==> src/rtl/timer_pkg.sv <==
// Shared definitions for the parametrised APB timer: register addresses,
// control/status bit positions and the clock-select encoding.
// Pure declarations; no logic, no latency, no flow control.
package timer_pkg;

    // Register map, byte addresses on the APB bus.
    localparam logic [7:0] ADDR_TDR  = 8'h00;
    localparam logic [7:0] ADDR_TCR  = 8'h01;
    localparam logic [7:0] ADDR_TSR  = 8'h02;
    localparam logic [7:0] ADDR_TCNT = 8'h03;
    localparam logic [7:0] ADDR_TCMP = 8'h04;
    localparam logic [7:0] ADDR_TIER = 8'h05;

    // TCR bit positions; [2:0] holds the clock select.
    localparam int TCR_LOAD = 7;
    localparam int TCR_ARE  = 6;
    localparam int TCR_DOWN = 5;
    localparam int TCR_EN   = 4;
    localparam int TCR_OSM  = 3;

    // TSR flag positions; TIER uses the same positions for its enables.
    localparam int TSR_OVF = 0;
    localparam int TSR_UDF = 1;
    localparam int TSR_CMF = 2;

    // Clock select: divisor is 2^(cks+1). The first four match the legacy timer.
    typedef enum logic [2:0] {
        CKS_CLK2   = 3'd0,
        CKS_CLK4   = 3'd1,
        CKS_CLK8   = 3'd2,
        CKS_CLK16  = 3'd3,
        CKS_CLK32  = 3'd4,
        CKS_CLK64  = 3'd5,
        CKS_CLK128 = 3'd6,
        CKS_CLK256 = 3'd7
    } cks_e;

    // Terminal prescaler count (divisor - 1) for a clock select.
    function automatic logic [7:0] cks_limit(input cks_e cks);
        return 8'((9'd2 << cks) - 9'd1);
    endfunction

endpackage

==> src/rtl/timer_prescaler.sv <==
// Clock prescaler: emits a one-cycle tick every 2^(cks+1) pclk while run is high.
// Latency: tick is combinational from the internal count; count clears while run is low.
// Ports: pclk, presetn (sync, active-low), run, cks -> tick. No backpressure.
module timer_prescaler
    import timer_pkg::*;
(
    input  logic pclk,
    input  logic presetn,
    input  logic run,
    input  cks_e cks,
    output logic tick
);

    logic [7:0] cnt;
    logic [7:0] limit;

    assign limit = cks_limit(cks);
    // A clock-select change does not reset the count; if the count is already
    // above the new limit it runs on, wraps through 0 and ticks at the new limit.
    assign tick  = run && (cnt == limit);

    always_ff @(posedge pclk) begin
        if (!presetn) begin
            cnt <= 8'd0;
        end else if (!run || tick) begin
            cnt <= 8'd0;
        end else begin
            cnt <= cnt + 8'd1;
        end
    end

endmodule

==> src/rtl/timer_param.sv <==
// WIDTH-bit up/down timer behind a zero-wait-state APB slave, with reload,
// one-shot, compare match and a maskable registered interrupt.
// Ports: APB (psel/penable/pwrite/paddr/pwdata -> prdata/pready/pslverr), tmr_irq.
module timer_param
    import timer_pkg::*;
#(
    parameter int WIDTH  = 8,
    parameter int ADDR_W = 8
) (
    input  logic              pclk,
    input  logic              presetn,
    input  logic              psel,
    input  logic              penable,
    input  logic              pwrite,
    input  logic [ADDR_W-1:0] paddr,
    input  logic [WIDTH-1:0]  pwdata,
    output logic [WIDTH-1:0]  prdata,
    output logic              pready,
    output logic              pslverr,
    output logic              tmr_irq
);

    logic [WIDTH-1:0] tdr;
    logic [WIDTH-1:0] tcnt;
    logic [WIDTH-1:0] tcmp;
    logic [7:0]       tcr;
    logic [2:0]       tsr;
    logic [2:0]       tier;

    logic sel_tdr, sel_tcr, sel_tsr, sel_tcnt, sel_tcmp, sel_tier, mapped;
    logic access, wr;
    logic tick;
    logic [WIDTH-1:0] cnt_nxt;
    logic [2:0]       flag_set;
    logic             en_clr;

    // ---------------- APB decode ----------------
    assign sel_tdr  = (paddr == ADDR_W'(ADDR_TDR));
    assign sel_tcr  = (paddr == ADDR_W'(ADDR_TCR));
    assign sel_tsr  = (paddr == ADDR_W'(ADDR_TSR));
    assign sel_tcnt = (paddr == ADDR_W'(ADDR_TCNT));
    assign sel_tcmp = (paddr == ADDR_W'(ADDR_TCMP));
    assign sel_tier = (paddr == ADDR_W'(ADDR_TIER));
    assign mapped   = sel_tdr | sel_tcr | sel_tsr | sel_tcnt | sel_tcmp | sel_tier;

    assign access  = psel & penable;
    // Only mapped, writable registers ever see wr; TCNT writes are errored and dropped.
    assign wr      = access & pwrite & mapped & ~sel_tcnt;
    assign pslverr = access & (~mapped | (pwrite & sel_tcnt));
    assign pready  = 1'b1;

    always_comb begin
        prdata = '0;
        if (psel && !pwrite) begin
            if (sel_tdr)  prdata = tdr;
            if (sel_tcr)  prdata = WIDTH'(tcr);
            if (sel_tsr)  prdata = WIDTH'(tsr);
            if (sel_tcnt) prdata = tcnt;
            if (sel_tcmp) prdata = tcmp;
            if (sel_tier) prdata = WIDTH'(tier);
        end
    end

    // ---------------- prescaler ----------------
    timer_prescaler u_prescaler (
        .pclk    (pclk),
        .presetn (presetn),
        .run     (tcr[TCR_EN] & ~tcr[TCR_LOAD]),
        .cks     (cks_e'(tcr[2:0])),
        .tick    (tick)
    );

    // ---------------- counter and event detection ----------------
    always_comb begin
        cnt_nxt  = tcnt;
        flag_set = 3'b000;
        en_clr   = 1'b0;
        if (tcr[TCR_LOAD]) begin
            cnt_nxt = tdr;
        end else if (tick) begin
            if (!tcr[TCR_DOWN]) begin
                if (tcnt == '1) begin
                    flag_set[TSR_OVF] = 1'b1;
                    cnt_nxt = tcr[TCR_ARE] ? tdr : '0;
                    en_clr  = tcr[TCR_OSM];
                end else begin
                    cnt_nxt = tcnt + WIDTH'(1);
                end
            end else begin
                if (tcnt == '0) begin
                    flag_set[TSR_UDF] = 1'b1;
                    cnt_nxt = tcr[TCR_ARE] ? tdr : '1;
                    en_clr  = tcr[TCR_OSM];
                end else begin
                    cnt_nxt = tcnt - WIDTH'(1);
                end
            end
            // Compare against the value being loaded, including reload values.
            if (cnt_nxt == tcmp) flag_set[TSR_CMF] = 1'b1;
        end
    end

    // ---------------- registers ----------------
    always_ff @(posedge pclk) begin
        if (!presetn) begin
            tdr     <= '0;
            tcnt    <= '0;
            tcmp    <= '0;
            tcr     <= 8'd0;
            tsr     <= 3'd0;
            tier    <= 3'd0;
            tmr_irq <= 1'b0;
        end else begin
            tcnt <= cnt_nxt;
            if (wr && sel_tdr)  tdr  <= pwdata;
            if (wr && sel_tcmp) tcmp <= pwdata;
            if (wr && sel_tier) tier <= pwdata[2:0];
            // Software write beats the one-shot hardware clear of EN.
            if (wr && sel_tcr) begin
                tcr <= pwdata[7:0];
            end else if (en_clr) begin
                tcr[TCR_EN] <= 1'b0;
            end
            // Write-0-to-clear; a hardware set in the same cycle wins.
            tsr <= ((wr && sel_tsr) ? (tsr & pwdata[2:0]) : tsr) | flag_set;
            // Built from the current flags, so it lags a new flag by one pclk.
            tmr_irq <= |(tsr & tier);
        end
    end

endmodule

==> config.mk <==
export PLATFORM = ihp-sg13g2
export DESIGN_NAME = timer_param
export DESIGN_NICKNAME = d
export VERILOG_FILES = /design/src/rtl/timer_pkg.sv /design/src/rtl/timer_prescaler.sv /design/src/rtl/timer_param.sv
export SDC_FILE = /design/constraint.sdc
export NUM_CORES = 1
export LEC_CHECK = 0
export ABC_AREA = 1
export BUFFER_PORTS_ARGS = -buffer_cell sg13g2_buf_4
export CORE_MARGIN = 24
export CORE_UTILIZATION = 50
export DETAILED_ROUTE_END_ITERATION = 10
export MAX_ROUTING_LAYER = Metal4
export PLACE_DENSITY = 0.79
export SYNTH_ARGS = -nofsm -noshare
export SYNTH_HDL_FRONTEND = slang
export SYNTH_HIERARCHICAL = 1
export SYNTH_SLANG_ARGS = --single-unit
==> constraint.sdc <==
create_clock -name pclk -period 4.53 [get_ports pclk]
set_input_delay 0.2265 -clock pclk [delete_from_list [all_inputs] [get_ports pclk]]
set_output_delay 0.2265 -clock pclk [all_outputs]
set_load 0.005 [all_outputs]
======== After elaboration in Yosys (flattened, before gate mapping) ========
Index checks and enable logic that the tools add are counted.
cells by class
  $add $sub $neg .......................... 4
  muxes and demuxes ....................... 31
  bitwise logic cells ..................... 20
  reductions and logical operators ........ 16
  eq/ne operators ......................... 8
  shifts and indexed selects .............. 1
operator list
  cell                 count
  $mux 8               16
  $add 8x1->8 const B  2
  $eq 8x2->1 const B   2
  $eq 8x3->1 const B   2
  $eq 8x8->1           2
  $logic_not 8->1      2
  $sub 8x1->8 const B  2
  $mux 1               12
  $mux 3               3
  $eq 8x1->1 const B   1
  $eq 8x8->1 const B   1
  $shl 2x3->8 const A  1
  $and 1x1->1          7
  $logic_and 1x1->1    7
  $and 3x3->3          2
  $or 1x1->1           6
  $not 1->1            4
  $reduce_bool 2->1    2
  $or 3x3->3           1
  $reduce_or 3->1      1
  $logic_not 1->1      2
  $reduce_or 2->1      1
  $logic_or 1x1->1     1
word-level totals
  output and inout port bits .............. 11
  logic and storage cells ................. 89
  bits of input ports ..................... 21
  flip-flop bits (word level) ............. 47

======== Depth between registers and ports, before layout ========
Gate-level depths: netlist (run 1).
  word-level depth ........................ 11
  depth in mapped cells ................... 16
  depth with buffers taken out ............ 15

======== By module ========
Netlist (run 1), hierarchy kept.
modules (own cells, without submodules)
  module           area an instance (µm²)  times used  cells each  seq. area each (µm²)
  timer_param      4847.4                  1           385         1910.6
  timer_prescaler  958.0                   1           75          391.9

======== Least setup slack after synthesis (run 1) ========
Ideal clock, no wire load.
  kind .................................... register to register
  start point ............................. reg tcr[7]
  end point ............................... reg tsr[2]
  cell stages (with the launch flop) ...... 17
  setup slack ............................. 3.039 ns
  required time ........................... 4.408 ns
  setup time .............................. 0.122 ns
  buffers on the path ..................... 1
  arrival time ............................ 1.369 ns
  clock period less this slack ............ 1.491 ns
  cell sequence ........................... dfrbpq_1 -> buf_1 -> nor2b_1 -> nand2_1 -> inv_1 -> nand2_1 -> nor2_1 -> nand2_1 -> nor2_1 -> nor2b_2 -> nor2b_1 -> nand2_1 -> nor2_1 -> nand2_1 -> nor2_2 -> nand2_1 -> a21oi_2
on the way
  longest elaborated chain between the ends .. 6
RTL lines
  item                    RTL line               RTL
  start, declared         timer_param.sv:26      logic [7:0] tcr;
  start signal, assigned  timer_param.sv:120     tcr <= pwdata[7:0];
  $not 1->1               timer_param.sv:68      .run (tcr[TCR_EN] & ~tcr[TCR_LOAD]),
  $and 1x1->1             timer_param.sv:68
  $logic_and 1x1->1       timer_prescaler.sv:20  assign tick = run && (cnt == limit);
  via tick                timer_param.sv:32      logic tick;
  $mux 3                  timer_param.sv:80      end else if (tick) begin
  $mux 3                  timer_param.sv:78      if (tcr[TCR_LOAD]) begin
  $or 3x3->3              timer_param.sv:125     tsr <= ((wr && sel_tsr) ? (tsr & pwdata[2:0]) : tsr) | flag_set;
  end signal, assigned    timer_param.sv:125
  end, declared           timer_param.sv:27      logic [2:0] tsr;
The timed path passes the listed nets, and every way through them passes these cells.
A chain may end at the register's enable or synchronous reset.

======== Final worst setup path (run 1) ========
  start point ............................. reg tcr[4]
  end point ............................... reg tcr[4]
on the way
  longest elaborated chain between the ends .. 5
RTL lines
  item                         RTL line
  $and 1x1->1                  timer_param.sv:68
  $logic_and 1x1->1            timer_prescaler.sv:20
  via tick                     timer_param.sv:32
  $mux 1                       timer_param.sv:80
  $mux 1                       timer_param.sv:78
  $reduce_bool 2->1 (no line)  n/a
The timed path passes the listed nets, and every way through them passes these cells.

==> summary.txt, run 1 <==
Run status
  – Status: finished, final reports clean

Die
  – Starting Density: 0.529
  – Tapcell count: 0
  – Die ar.: 24300 sq um
  – Ports: 32
  – Core Area: 11000 sq um
  – Site Rows: 27
  – Die Ht: 156 microns
  – Die Wd: 156 microns

Critical path
  – Max Fanout on Critical Path: 7
  – Worst setup path startpoint: tcr[4]$_SDFFE_PN0P_
  – Flop-to-flop setup slack: 2800 ps
  – Crit Reg-Reg Startpoint: tcr[4]$_SDFFE_PN0P_
  – Worst Path Required: 4650 ps
  – Worst EP arrival: 1860 ps
  – Crit path capture type: flop
  – Crit Path Class: reg2reg
  – Reg-to-reg critical path endpoint: tcr[4]$_SDFFE_PN0P_
  – Setup crit start kind: flop
  – Reg2reg path depth: 13

Drt
  – DR DRC count: 0
  – Antenna-violating nets left: 0
  – DR vias/cell: 6.03
  – Final WL: 12900 microns
  – Per-cell routed wire length: 23.4 microns
  – First-iteration detailed-routing DRC count: 271
  – Pre-antenna DRT Iters: 5
  – Routed vias: 3326

GRT
  – Largest net degree at the start of global routing: 9
  – Metal2 Usage GRT: 0.175
  – Gr busiest metal: Metal2
  – Vias in the first global route: 3395
  – Gr ovfl total: 0
  – First-pass GRT wire length: 21000 microns
  – Metal3 Resource Use GR: 0.131
  – Global Route Metal4 Usage: 0.000189
  – Initial antenna violation count: 0
  – Total GRT Usage: 0.105

Placed design
  – Pre-CTS WS: 2830 ps
  – Inst Count DP: 542
  – Dpl hpwl: 10400 microns
  – GPL Wtd Cong: 0.656
  – Port Buffers: 30

Pwr
  – Clock share of power: 0.222
  – LEAKAGE: 286 nW
  – Net Sw Power: 0.111 mW
  – Sw frac: 0.147
  – Peak VDD IR: 1390 uV
  – Power density cells: 112 nW/um^2
  – Sequential power share: 0.740
  – Combinational cell fraction of total power: 0.037
  – Internal power: 0.644 mW

Clock network
  – H-Tree Depth: 3
  – Post-cts resize count: 0
  – Max clock buf depth: 2
  – Clk sinks: 47
  – Num CTS Buffers: 9
  – Setup Fix Bufs, Post-CTS: 0
  – CTS Hold Bufs: 0
  – Clock root buffer: buf_4
  – CTS tree: built
  – Clock latency at the later pin of the worst-skew pair: 240 ps
  – Clock-pin slew on the worst setup and hold paths: 50 ps

Layout
  – Finished Layout Cells: 552
  – Layout cell share with drive strength beyond 1: 0.111
  – Diodes inserted: 0
  – Synthesis-to-finish area growth: 15.7%
  – Commonest non-fill, non-tap cell in the layout: nand2_1
  – Commonest non-fill, non-tap cells in the layout: nand2_1 (96), inv_1 (58), a21oi_1 (52)
  – Filler cells: 642
  – Net count, final: 574

Synth
  – Synth area leader: dfrbpq_1
  – Xor/xnor share of the synthesized area: 0.0225
  – Synth Cell Area: 5810 sq um
  – Top cell type's share of synthesized area: 0.397
  – Compound-Gate Fraction of Synth Area: 0.191
  – Simple-Gate Fraction of Synth Area: 0.302
  – Synthesized flop and latch total: 47
  – Main combinational cell family by area after synthesis: simple AND/OR/NAND/NOR gates
  – Multiplexer share of the synthesized area: 0
  – Post-synth cell types: 30
  – Post-synthesis cell count: 460
  – Synth area leaders: dfrbpq_1 (40%), nand2_1 (12%), a21oi_1 (8.1%)
  – Seq/Total Area, Yosys: 0.397
  – Synth warn: 4
  – Synth Area per Inst: 12.6 sq um
  – Main synth FF type: dfrbpq_1

Job
  – Max-cap violations: 0

STA
  – Max-fanout violation count: 0
  – Min Tclk post-route: 1730 ps
  – Final setup violation count: 0
  – Unrepaired setup endpoints after global routing: false
  – Worst rel slew slack: 0.837
  – Hold WS: 156 ps
  – Setup_tns: 0 ps
  – Final critical-path setup slack: 2800 ps
  – Slew at the pin closest to its max-slew limit: 410 ps
  – Pins Over Slew Limit: 0
  – F_max: 577 MHz
  – Final worst-path cycle share: 0.383
  – Hold Vio Cnt, Final: 0
  – Setup Skew: 11.2 ps

Min path
  – Hold Crit Endpoint: tcr[7]$_SDFFE_PN0P_
  – Hold WC Path Type: in2reg
  – Hold_sp: presetn
  – Worst hold path stage count: 3
area by class of cell:
type / instances / area, sq um / area share
multi-input combinational: 334 / 2990 / 0.446
timing repair buffer: 52 / 595 / 0.0886
sequential: 47 / 2300 / 0.343
tie: 48 / 348 / 0.0519
clock inverter: 1 / 5.44 / 0.000811
clock buffer: 9 / 131 / 0.0195
inverter: 61 / 339 / 0.0505
routing by layer:
layer | part of all wire | vias to the layer above | wire [microns]
Metal2 | 0.45 | 1490 | 5870
Metal3 | 0.48 | 132 | 6260
Metal1 | - | 1704 | -
Metal5 | 0 | - | 0
Metal4 | 0.062 | 0 | 797
synthesized netlist by cell type, types with 2 or more instances:
library cell and count:
a21oi_1 52, inv_2 4, nand2_1 96, nor3_1 11, nor2b_1 4, nand2b_1 7, nor2_2 3, buf_2 5
inv_1 57, nand4_1 3, buf_4 2, tiehi 2, nor3_2 5, nand2_2 7, and2_1 4, buf_1 8
a22oi_1 18, a221oi_1 5, nand3_1 38, nor2_1 28, dfrbpq_1 47, o21ai_1 38, xnor2_1 9
per-stage QoR:
stage                     area [sq um]  total power [mW]   util
after floorplan                   6140             0.579      -
after global placement            6580             0.594  0.600
after detailed placement          6580             0.594  0.600
after CTS                         6720             0.759  0.612
after global routing              6720             0.777  0.612
final                             6720             0.755  0.612
sequential cells by signal (all words and copies together) (netlist names):
| register | flops |
|---|---|
| tdr | 8 |
| tier | 3 |
| tsr | 3 |
| tcnt | 8 |
| u_prescaler/cnt | 8 |
| tcmp | 8 |
| tmr_irq | 1 |
| tcr | 8 |
worst max-delay path, stage by stage, from the launching register on:
cell and delay, ps:
dfrbpq_1 210, nor2b_1 180, nand2_1 80, inv_1 40, nand2_1 40, nor2_1 60, nand2_1 50, nor2_1 60
nor2b_2 120, nor2b_1 310, buf_1 230, nand3_1 120, nand2_1 60, a21oi_1 60
power groups by stage:
stage	logic, mW	registers (mW)	clock network [mW]
2_1_floorplan	0.0120	0.567	0
3_3_place_gp	0.0269	0.567	0
3_5_place_dp	0.0273	0.567	0
4_1_cts	0.0273	0.559	0.173
5_1_grt	0.0315	0.558	0.188
6_report	0.0282	0.559	0.168
cells by family (layout without fill, tap and decap cells):
kind of cell / Yosys count / after routing
AOI/OAI and AO/OA: 115 / 115
and+or+nand+nor: 210 / 210
buffers and inverters: 77 / 123
DFF: 47 / 47
xor gates and xnor gates: 9 / 9
other: 2 / 48
worst max path at each step:
| stage | cells after the start | end |
|---|---|---|
| 2_1_floorplan | 16 | tsr[2]$_SDFF_PN0_ |
| 3_3_place_gp | 11 | prdata[4] |
| 3_5_place_dp | 11 | prdata[4] |
| 4_1_cts | 11 | prdata[4] |
| 5_1_grt | 13 | tcr[4]$_SDFFE_PN0P_ |
| 6_report | 13 | tcr[4]$_SDFFE_PN0P_ |
(Power assumes the default switching activity.)
==> run 2: changes to the inputs <==
--- a/config.mk
+++ b/config.mk
@@ -5,7 +5,7 @@
 export SDC_FILE = /design/constraint.sdc
 export NUM_CORES = 1
 export LEC_CHECK = 0
-export ABC_AREA = 1
+export ABC_AREA = 0
 export BUFFER_PORTS_ARGS = -buffer_cell sg13g2_buf_4
 export CORE_MARGIN = 24
 export CORE_UTILIZATION = 50
==> constraint.sdc (replaced) <==
create_clock -name pclk -period 1.7 [get_ports pclk]
set_input_delay 0.085 -clock pclk [delete_from_list [all_inputs] [get_ports pclk]]
set_output_delay 0.085 -clock pclk [all_outputs]
set_load 0.005 [all_outputs]
==> run 2 against run 1 <==
Critical path depth shrank 4. Clock-buffer cell count unchanged. Combinational power grew to 3.2 times the previous value. Wire length is 0.56% lower. Sequential cell count unchanged. Via count is 0.48% higher. Sequential power rose to 2.7 times the previous value. Final area grew 5.0%. Critical path type unchanged. Critical endpoint is now tsr[2]$_SDFF_PN0_. Clock skew grew 2.1 ps. Die area increased by 2.9%. Synthesized cell count fell by 7.4%.
==> summary.txt, run 2 <==
Pwr
  – Sequential power share: 0.738
  – Power after layout: 2.02 mW
  – Net Sw Power: 0.295 mW
  – Sw frac: 0.146
  – LEAKAGE: 311 nW
  – Power density cells: 287 nW/um^2
  – Internal power: 1.73 mW
  – Combinational cell fraction of total power: 0.044
  – Clock share of power: 0.218
  – Peak VDD IR: 3890 uV

Drt
  – Routed vias: 3342
  – DR DRC count: 0
  – Per-cell routed wire length: 24.1 microns
  – Final WL: 12900 microns
  – Pre-antenna DRT Iters: 5
  – First-iteration detailed-routing DRC count: 313
  – DR vias/cell: 6.26
  – Antenna-violating nets left: 0

Synth
  – Synth area leader: dfrbpq_1
  – Main synth FF type: dfrbpq_1
  – Synth area leaders: dfrbpq_1 (38%), a21oi_1 (7.5%), nand2_1 (6.8%)
  – Post-synth top cells: nand2_1 (57), a21oi_1 (50), dfrbpq_1 (47)
  – Compound-Gate Fraction of Synth Area: 0.174
  – Seq/Total Area, Yosys: 0.380
  – Post-synthesis cell count: 426
  – Synth Area per Inst: 14.2 sq um
  – Main combinational cell family by area after synthesis: simple AND/OR/NAND/NOR gates
  – Multiplexer share of the synthesized area: 0.0572
  – Synth warn: 4
  – Synthesized flop and latch total: 47
  – Synth Cell Area: 6050 sq um
  – Simple-Gate Fraction of Synth Area: 0.286
  – Top cell type's share of synthesized area: 0.380
  – Post-synth cell types: 33
  – Most common cell in the netlist: nand2_1
  – Xor/xnor share of the synthesized area: 0.0360

Layout
  – Commonest non-fill, non-tap cell in the layout: nand2_1
  – Commonest non-fill, non-tap cells in the layout: nand2_1 (57), a21oi_1 (50), tiehi (48)
  – Synthesis-to-finish area growth: 16.4%
  – Layout cell share with drive strength beyond 1: 0.0955
  – Design Area, Final: 7050 sq um
  – Diodes inserted: 0
  – Net count, final: 556

STA
  – Final worst-path cycle share: 0.933
  – Unrepaired setup endpoints after global routing: false
  – Worst rel slew slack: 0.880
  – Hold Vio Cnt, Final: 0
  – Setup Skew: 13.2 ps
  – Pins Over Slew Limit: 0
  – Min Tclk post-route: 1590 ps
  – F_max: 631 MHz
  – Final setup violation count: 0
  – Setup_tns: 0 ps
  – Max-fanout violation count: 0
  – Slew at the pin closest to its max-slew limit: 301 ps

Clock network
  – Max clock buf depth: 2
  – Num CTS Buffers: 9
  – Clock latency at the later pin of the worst-skew pair: 240 ps
  – Clock-pin slew on the worst setup and hold paths: 50 ps
  – Clk sinks: 47
  – CTS tree: built
  – Clock root buffer: buf_4
  – H-Tree Depth: 3

Critical path
  – Crit-path cells: nand4_1 -> buf_1 -> buf_1 -> nor3_1 -> nor3_1 -> a221oi_1 -> xnor2_1 -> nand4_1 -> o21ai_1
  – Crit Path Class: reg2reg
  – Worst stage delay on the critical path: 250 ps
  – CP top delay family: simple AND/OR/NAND/NOR gates
  – Worst EP arrival: 1690 ps
  – Worst Path Required: 1810 ps
  – Flop-to-flop setup slack: 110 ps
  – Setup crit start kind: flop
  – Reg2reg path depth: 9
  – Max Fanout on Critical Path: 7
  – Reg-to-reg critical path endpoint: tsr[2]$_SDFF_PN0_
  – Crit Reg-Reg Startpoint: tcnt[3]$_SDFFE_PN0P_
  – WP buf/inv: 2
  – Slowest cell on crit path: dfrbpq_1
  – Crit path capture type: flop

Placed design
  – Post-DP Area: 6880 sq um
  – GPL Wtd Cong: 0.658
  – Port Buffers: 30
  – Dpl hpwl: 10300 microns

GRT
  – Vias in the first global route: 3286
  – Initial antenna violation count: 0
  – Gr ovfl total: 0
  – First-pass GRT wire length: 20800 microns
  – Largest net degree at the start of global routing: 9
  – Total GRT Usage: 0.100

Die
  – Die ar.: 25000 sq um
  – Tapcell count: 0
  – Starting Density: 0.520
  – Die Ht: 158 microns
  – Core Area: 11600 sq um
  – Ports: 32
  – Die Wd: 158 microns
  – Site Rows: 28

Run status
  – Status: finished, final reports clean

Min path
  – Hold Crit Endpoint: tcr[7]$_SDFFE_PN0P_
  – Worst hold path stage count: 3
  – Hold WC Path Type: in2reg
  – Hold_sp: pwdata[7]

Job
  – Max-cap violations: 0
[run 2: cell types whose count changed after synthesis, moves of 12 or more]
cell | before | now
inv_1 | 57 | 20
nand3_1 | 38 | 17
o21ai_1 | 38 | 26
nand2_1 | 96 | 57
and2_1 | 4 | 21
mux2_1 | 0 | 18
[run 2: worst max path at each step]
stage	from	end	cells past startpoint
detailed placement	tcnt[7]$_SDFFE_PN0P_	tsr[2]$_SDFF_PN0_	8
CTS	tcnt[7]$_SDFFE_PN0P_	tsr[2]$_SDFF_PN0_	8
global placement	tcnt[7]$_SDFFE_PN0P_	tsr[2]$_SDFF_PN0_	8
floorplan	tcr[7]$_SDFFE_PN0P_	tsr[2]$_SDFF_PN0_	11
global route	tcr[0]$_SDFFE_PN0P_	tsr[2]$_SDFF_PN0_	10
finish	tcnt[3]$_SDFFE_PN0P_	tsr[2]$_SDFF_PN0_	9
[run 2: cell type report]
cell class / count / area, sq um
tie: 48 / 348
clock buffer: 9 / 131
clock inverter: 1 / 5.44
inverter: 20 / 109
fill: 656 / 4580
sequential: 47 / 2300
timing repair buffer: 78 / 787
multi-input combinational: 331 / 3360
[run 2: cell families after synthesis]
kind of cell,after synthesis
DFF,47
AOI/OAI and AO/OA,105
xor gates and xnor gates,15
muxes,19
other,2
and+or+nand+nor,192
buffers and inverters,46
[run 2: routing by layer]
layer / global-route usage / share of wire / routed length [microns] / vias up
Metal3: 0.109 / 0.43 / 5520 / 130
Metal4: 0.00222 / 0.050 / 637 / 0
Metal2: 0.187 / 0.52 / 6700 / 1497
Metal5: - / 0 / 0 / -
Metal1: - / - / - / 1715
[run 2: what timing repair did]
action,in CTS,in global routing
resized for setup,0,4
setup endpoints to repair,0,7
setup buffers,0,2
hold buffers,0,0
[run 2: worst register-to-register path, stage delays in order, from the launching register on]
cell and delay [ps]:
dfrbpq_1 250, nand4_1 190, buf_1 110, buf_1 130, nor3_1 140, nor3_1 70, a221oi_1 170, xnor2_1 150
nand4_1 150, o21ai_1 110
[run 2: power groups by stage]
stage	clock network [mW]	registers (mW)	logic, mW
final	0.441	1.49	0.0893
after global routing	0.495	1.49	0.0989
after CTS	0.452	1.49	0.0875
after detailed placement	0	1.51	0.0871
after global placement	0	1.51	0.0854
after floorplan	0	1.51	0.0388
[run 2: per-stage QoR]
stage | setup slack, ps | hold WS [ps] | utilization | cells
2_1_floorplan | 30.3 | 191 | - | 472
3_3_place_gp | 162 | 265 | 0.591 | 522
3_5_place_dp | 138 | 276 | 0.591 | 522
4_1_cts | 122 | 21.1 | 0.603 | 532
5_1_grt | 5.24 | 15.7 | 0.606 | 534
6_report | 115 | 29.9 | 0.606 | 534
==> run 3: changes to the inputs <==
--- a/config.mk
+++ b/config.mk
@@ -12,6 +12,8 @@
 export DETAILED_ROUTE_END_ITERATION = 10
 export MAX_ROUTING_LAYER = Metal4
 export PLACE_DENSITY = 0.79
+export REMOVE_ABC_BUFFERS = 1
+export SETUP_SLACK_MARGIN = 0.05
 export SYNTH_ARGS = -nofsm -noshare
 export SYNTH_HDL_FRONTEND = slang
 export SYNTH_HIERARCHICAL = 1
==> run 3 against run 2 <==
Critical path depth unchanged. Core utilization is 0.11 points higher. Clock power hardly changed. Combinational power is 2% higher. Cell count is the same. Fmax increased by 1.1%. Sequential cell count unchanged. Sequential share of layout area about the same. Hold slack worse by 2.2 ps. Highest routed layer unchanged.
==> summary.txt, run 3 (synthesis results as in run 2) <==
Run status
  – Status: finished, final reports clean

STA
  – Worst rel slew slack: 0.876
  – Min Tclk post-route: 1570 ps
  – Pins Over Slew Limit: 0
  – Setup Skew: 9.70 ps
  – Max-fanout violation count: 0
  – Hold Vio Cnt, Final: 0
  – Final setup violation count: 0
  – Unrepaired setup endpoints after global routing: true
  – Final worst-path cycle share: 0.922
  – F_max: 638 MHz
  – Slew at the pin closest to its max-slew limit: 311 ps

Critical path
  – Worst stage delay on the critical path: 260 ps
  – Crit path capture type: flop
  – Critical path's most frequent cell: o21ai_1
  – Reg2reg path depth: 9
  – WP buf/inv: 2
  – Slowest cell on crit path: a221oi_1
  – Max Fanout on Critical Path: 7
  – Crit. path cell count: 9
  – Crit Path Class: reg2reg
  – Worst EP arrival: 1670 ps
  – Crit Reg-Reg Startpoint: tcnt[1]$_SDFFE_PN0P_
  – Setup crit start kind: flop
  – Reg-to-reg critical path endpoint: tsr[2]$_SDFF_PN0_
  – Crit-path cells: buf_1 -> buf_2 -> and3_1 -> o21ai_1 -> o21ai_1 -> a221oi_1 -> xnor2_1 -> nand4_1 -> o21ai_1
  – CP top delay family: compound AO/OA/AOI/OAI gates
  – Worst Path Required: 1810 ps
  – Flop-to-flop setup slack: 130 ps

Die
  – Core Area: 11600 sq um
  – Die ar.: 25000 sq um
  – Ports: 32
  – Tapcell count: 0
  – Site Rows: 28
  – Die Ht: 158 microns
  – Die Wd: 158 microns
  – Starting Density: 0.520

Drt
  – Routed vias: 3369
  – Pre-antenna DRT Iters: 4
  – Final WL: 13000 microns
  – DR DRC count: 0
  – Antenna-violating nets left: 0
  – DR vias/cell: 6.31
  – Per-cell routed wire length: 24.3 microns
  – First-iteration detailed-routing DRC count: 321

Clock network
  – Clk sinks: 47
  – Num CTS Buffers: 9
  – Clock root buffer: buf_4
  – Max clock buf depth: 2
  – Clock-pin slew on the worst setup and hold paths: 50 ps
  – H-Tree Depth: 3
  – Clock latency at the later pin of the worst-skew pair: 230 ps
  – CTS tree: built

GRT
  – First-pass GRT wire length: 21000 microns
  – Total GRT Usage: 0.102
  – Initial antenna violation count: 0
  – Vias in the first global route: 3294
  – Gr ovfl total: 0
  – Largest net degree at the start of global routing: 9

Min path
  – Hold WC Path Type: in2reg
  – Worst hold path stage count: 3
  – Hold_sp: pwdata[7]
  – Hold Crit Endpoint: tcr[7]$_SDFFE_PN0P_

Pwr
  – LEAKAGE: 314 nW
  – Peak VDD IR: 4490 uV
  – Power density cells: 286 nW/um^2

Placed design
  – Post-DP Area: 6880 sq um
  – Port Buffers: 30
  – Dpl hpwl: 10500 microns
  – GPL Wtd Cong: 0.646
  – Inst Count DP: 522

Layout
  – Commonest non-fill, non-tap cells in the layout: nand2_1 (57), a21oi_1 (50), tiehi (48)
  – Diodes inserted: 0
  – Filler cells: 631
  – Commonest non-fill, non-tap cell in the layout: nand2_1
  – Finished Layout Cells: 534
  – Design Area, Final: 7060 sq um
  – Multi-input combinational cell area: 3350 sq um
  – Layout cell share with drive strength beyond 1: 0.103
  – Net count, final: 556
  – Synthesis-to-finish area growth: 16.6%
  – Register area: 2310 sq um

Job
  – Max-cap violations: 0
run 3: cell types whose count changed in the layout (fill, tap and decap cells not counted):
cell / delta
dfrbpq_2: +3
buf_2: +1
nor4_1: +1
buf_1: -3
buf_4: +1
dlygate4sd3_1: +1
dfrbpq_1: -3
nor4_2: -1
run 3: worst register-to-register path, stage delays in order, from the launching register on:
cell and delay [ps]:
dfrbpq_1 190, buf_1 130, buf_2 150, and3_1 140, o21ai_1 120, o21ai_1 80
a221oi_1 260, xnor2_1 150, nand4_1 150, o21ai_1 100
run 3: report_power, final:
| group | internal, mW | total (mW) | switching [mW] |
|---|---|---|---|
| clock | 0.197 | 0.441 | 0.244 |
| sequential | 1.49 | 1.49 | 0.000184 |
| combinational | 0.0396 | 0.0908 | 0.0512 |
| total | 1.73 | 2.02 | 0.295 |
run 3: timing repair:
item | in CTS | in global routing
setup buffers | 0 | 1
gates resized for setup | 0 | 9
hold buffers | 0 | 1
endpoints found under the hold margin | 0 | 5
endpoints found under the setup margin | 0 | 7
run 3: final cells by class:
type                            count  area share
Clock buffer                        9      0.0185
Clock inverter                      1    0.000771
Inverter                           20      0.0154
Multi-Input combinational cell    331       0.475
Sequential cell                    47       0.327
Tie cell                           48      0.0493
Timing Repair Buffer               78       0.114
run 3: layer usage:
| layer | track usage | wire length (microns) | vias to the layer above |
|---|---|---|---|
| Metal5 | - | 0 | - |
| Metal4 | 0.00148 | 798 | 0 |
| Metal3 | 0.113 | 5780 | 150 |
| Metal2 | 0.188 | 6430 | 1503 |
| Metal1 | - | - | 1716 |
run 3: worst max-delay path by stage:
stage,start,end
3_3_place_gp,tcnt[0]$_SDFFE_PN0P_,tsr[2]$_SDFF_PN0_
3_5_place_dp,tcnt[0]$_SDFFE_PN0P_,tsr[2]$_SDFF_PN0_
4_1_cts,tcnt[0]$_SDFFE_PN0P_,tsr[2]$_SDFF_PN0_
6_report,tcnt[1]$_SDFFE_PN0P_,tsr[2]$_SDFF_PN0_
2_1_floorplan,tcr[7]$_SDFFE_PN0P_,tsr[2]$_SDFF_PN0_
5_1_grt,tcnt[1]$_SDFFE_PN0P_,tsr[2]$_SDFF_PN0_
run 3: through the flow:
stage               setup WS (ps)  hold WS (ps)  setup TNS, ps  total power, mW   util
floorplan                    -206           172           -548             1.54      -
global placement              143           253              0             1.60  0.591
detailed placement           99.0           255              0             1.60  0.591
CTS                          98.4          4.45              0             2.03  0.603
global route                 48.1          9.97              0             2.08  0.607
finish                        132          27.7              0             2.02  0.607
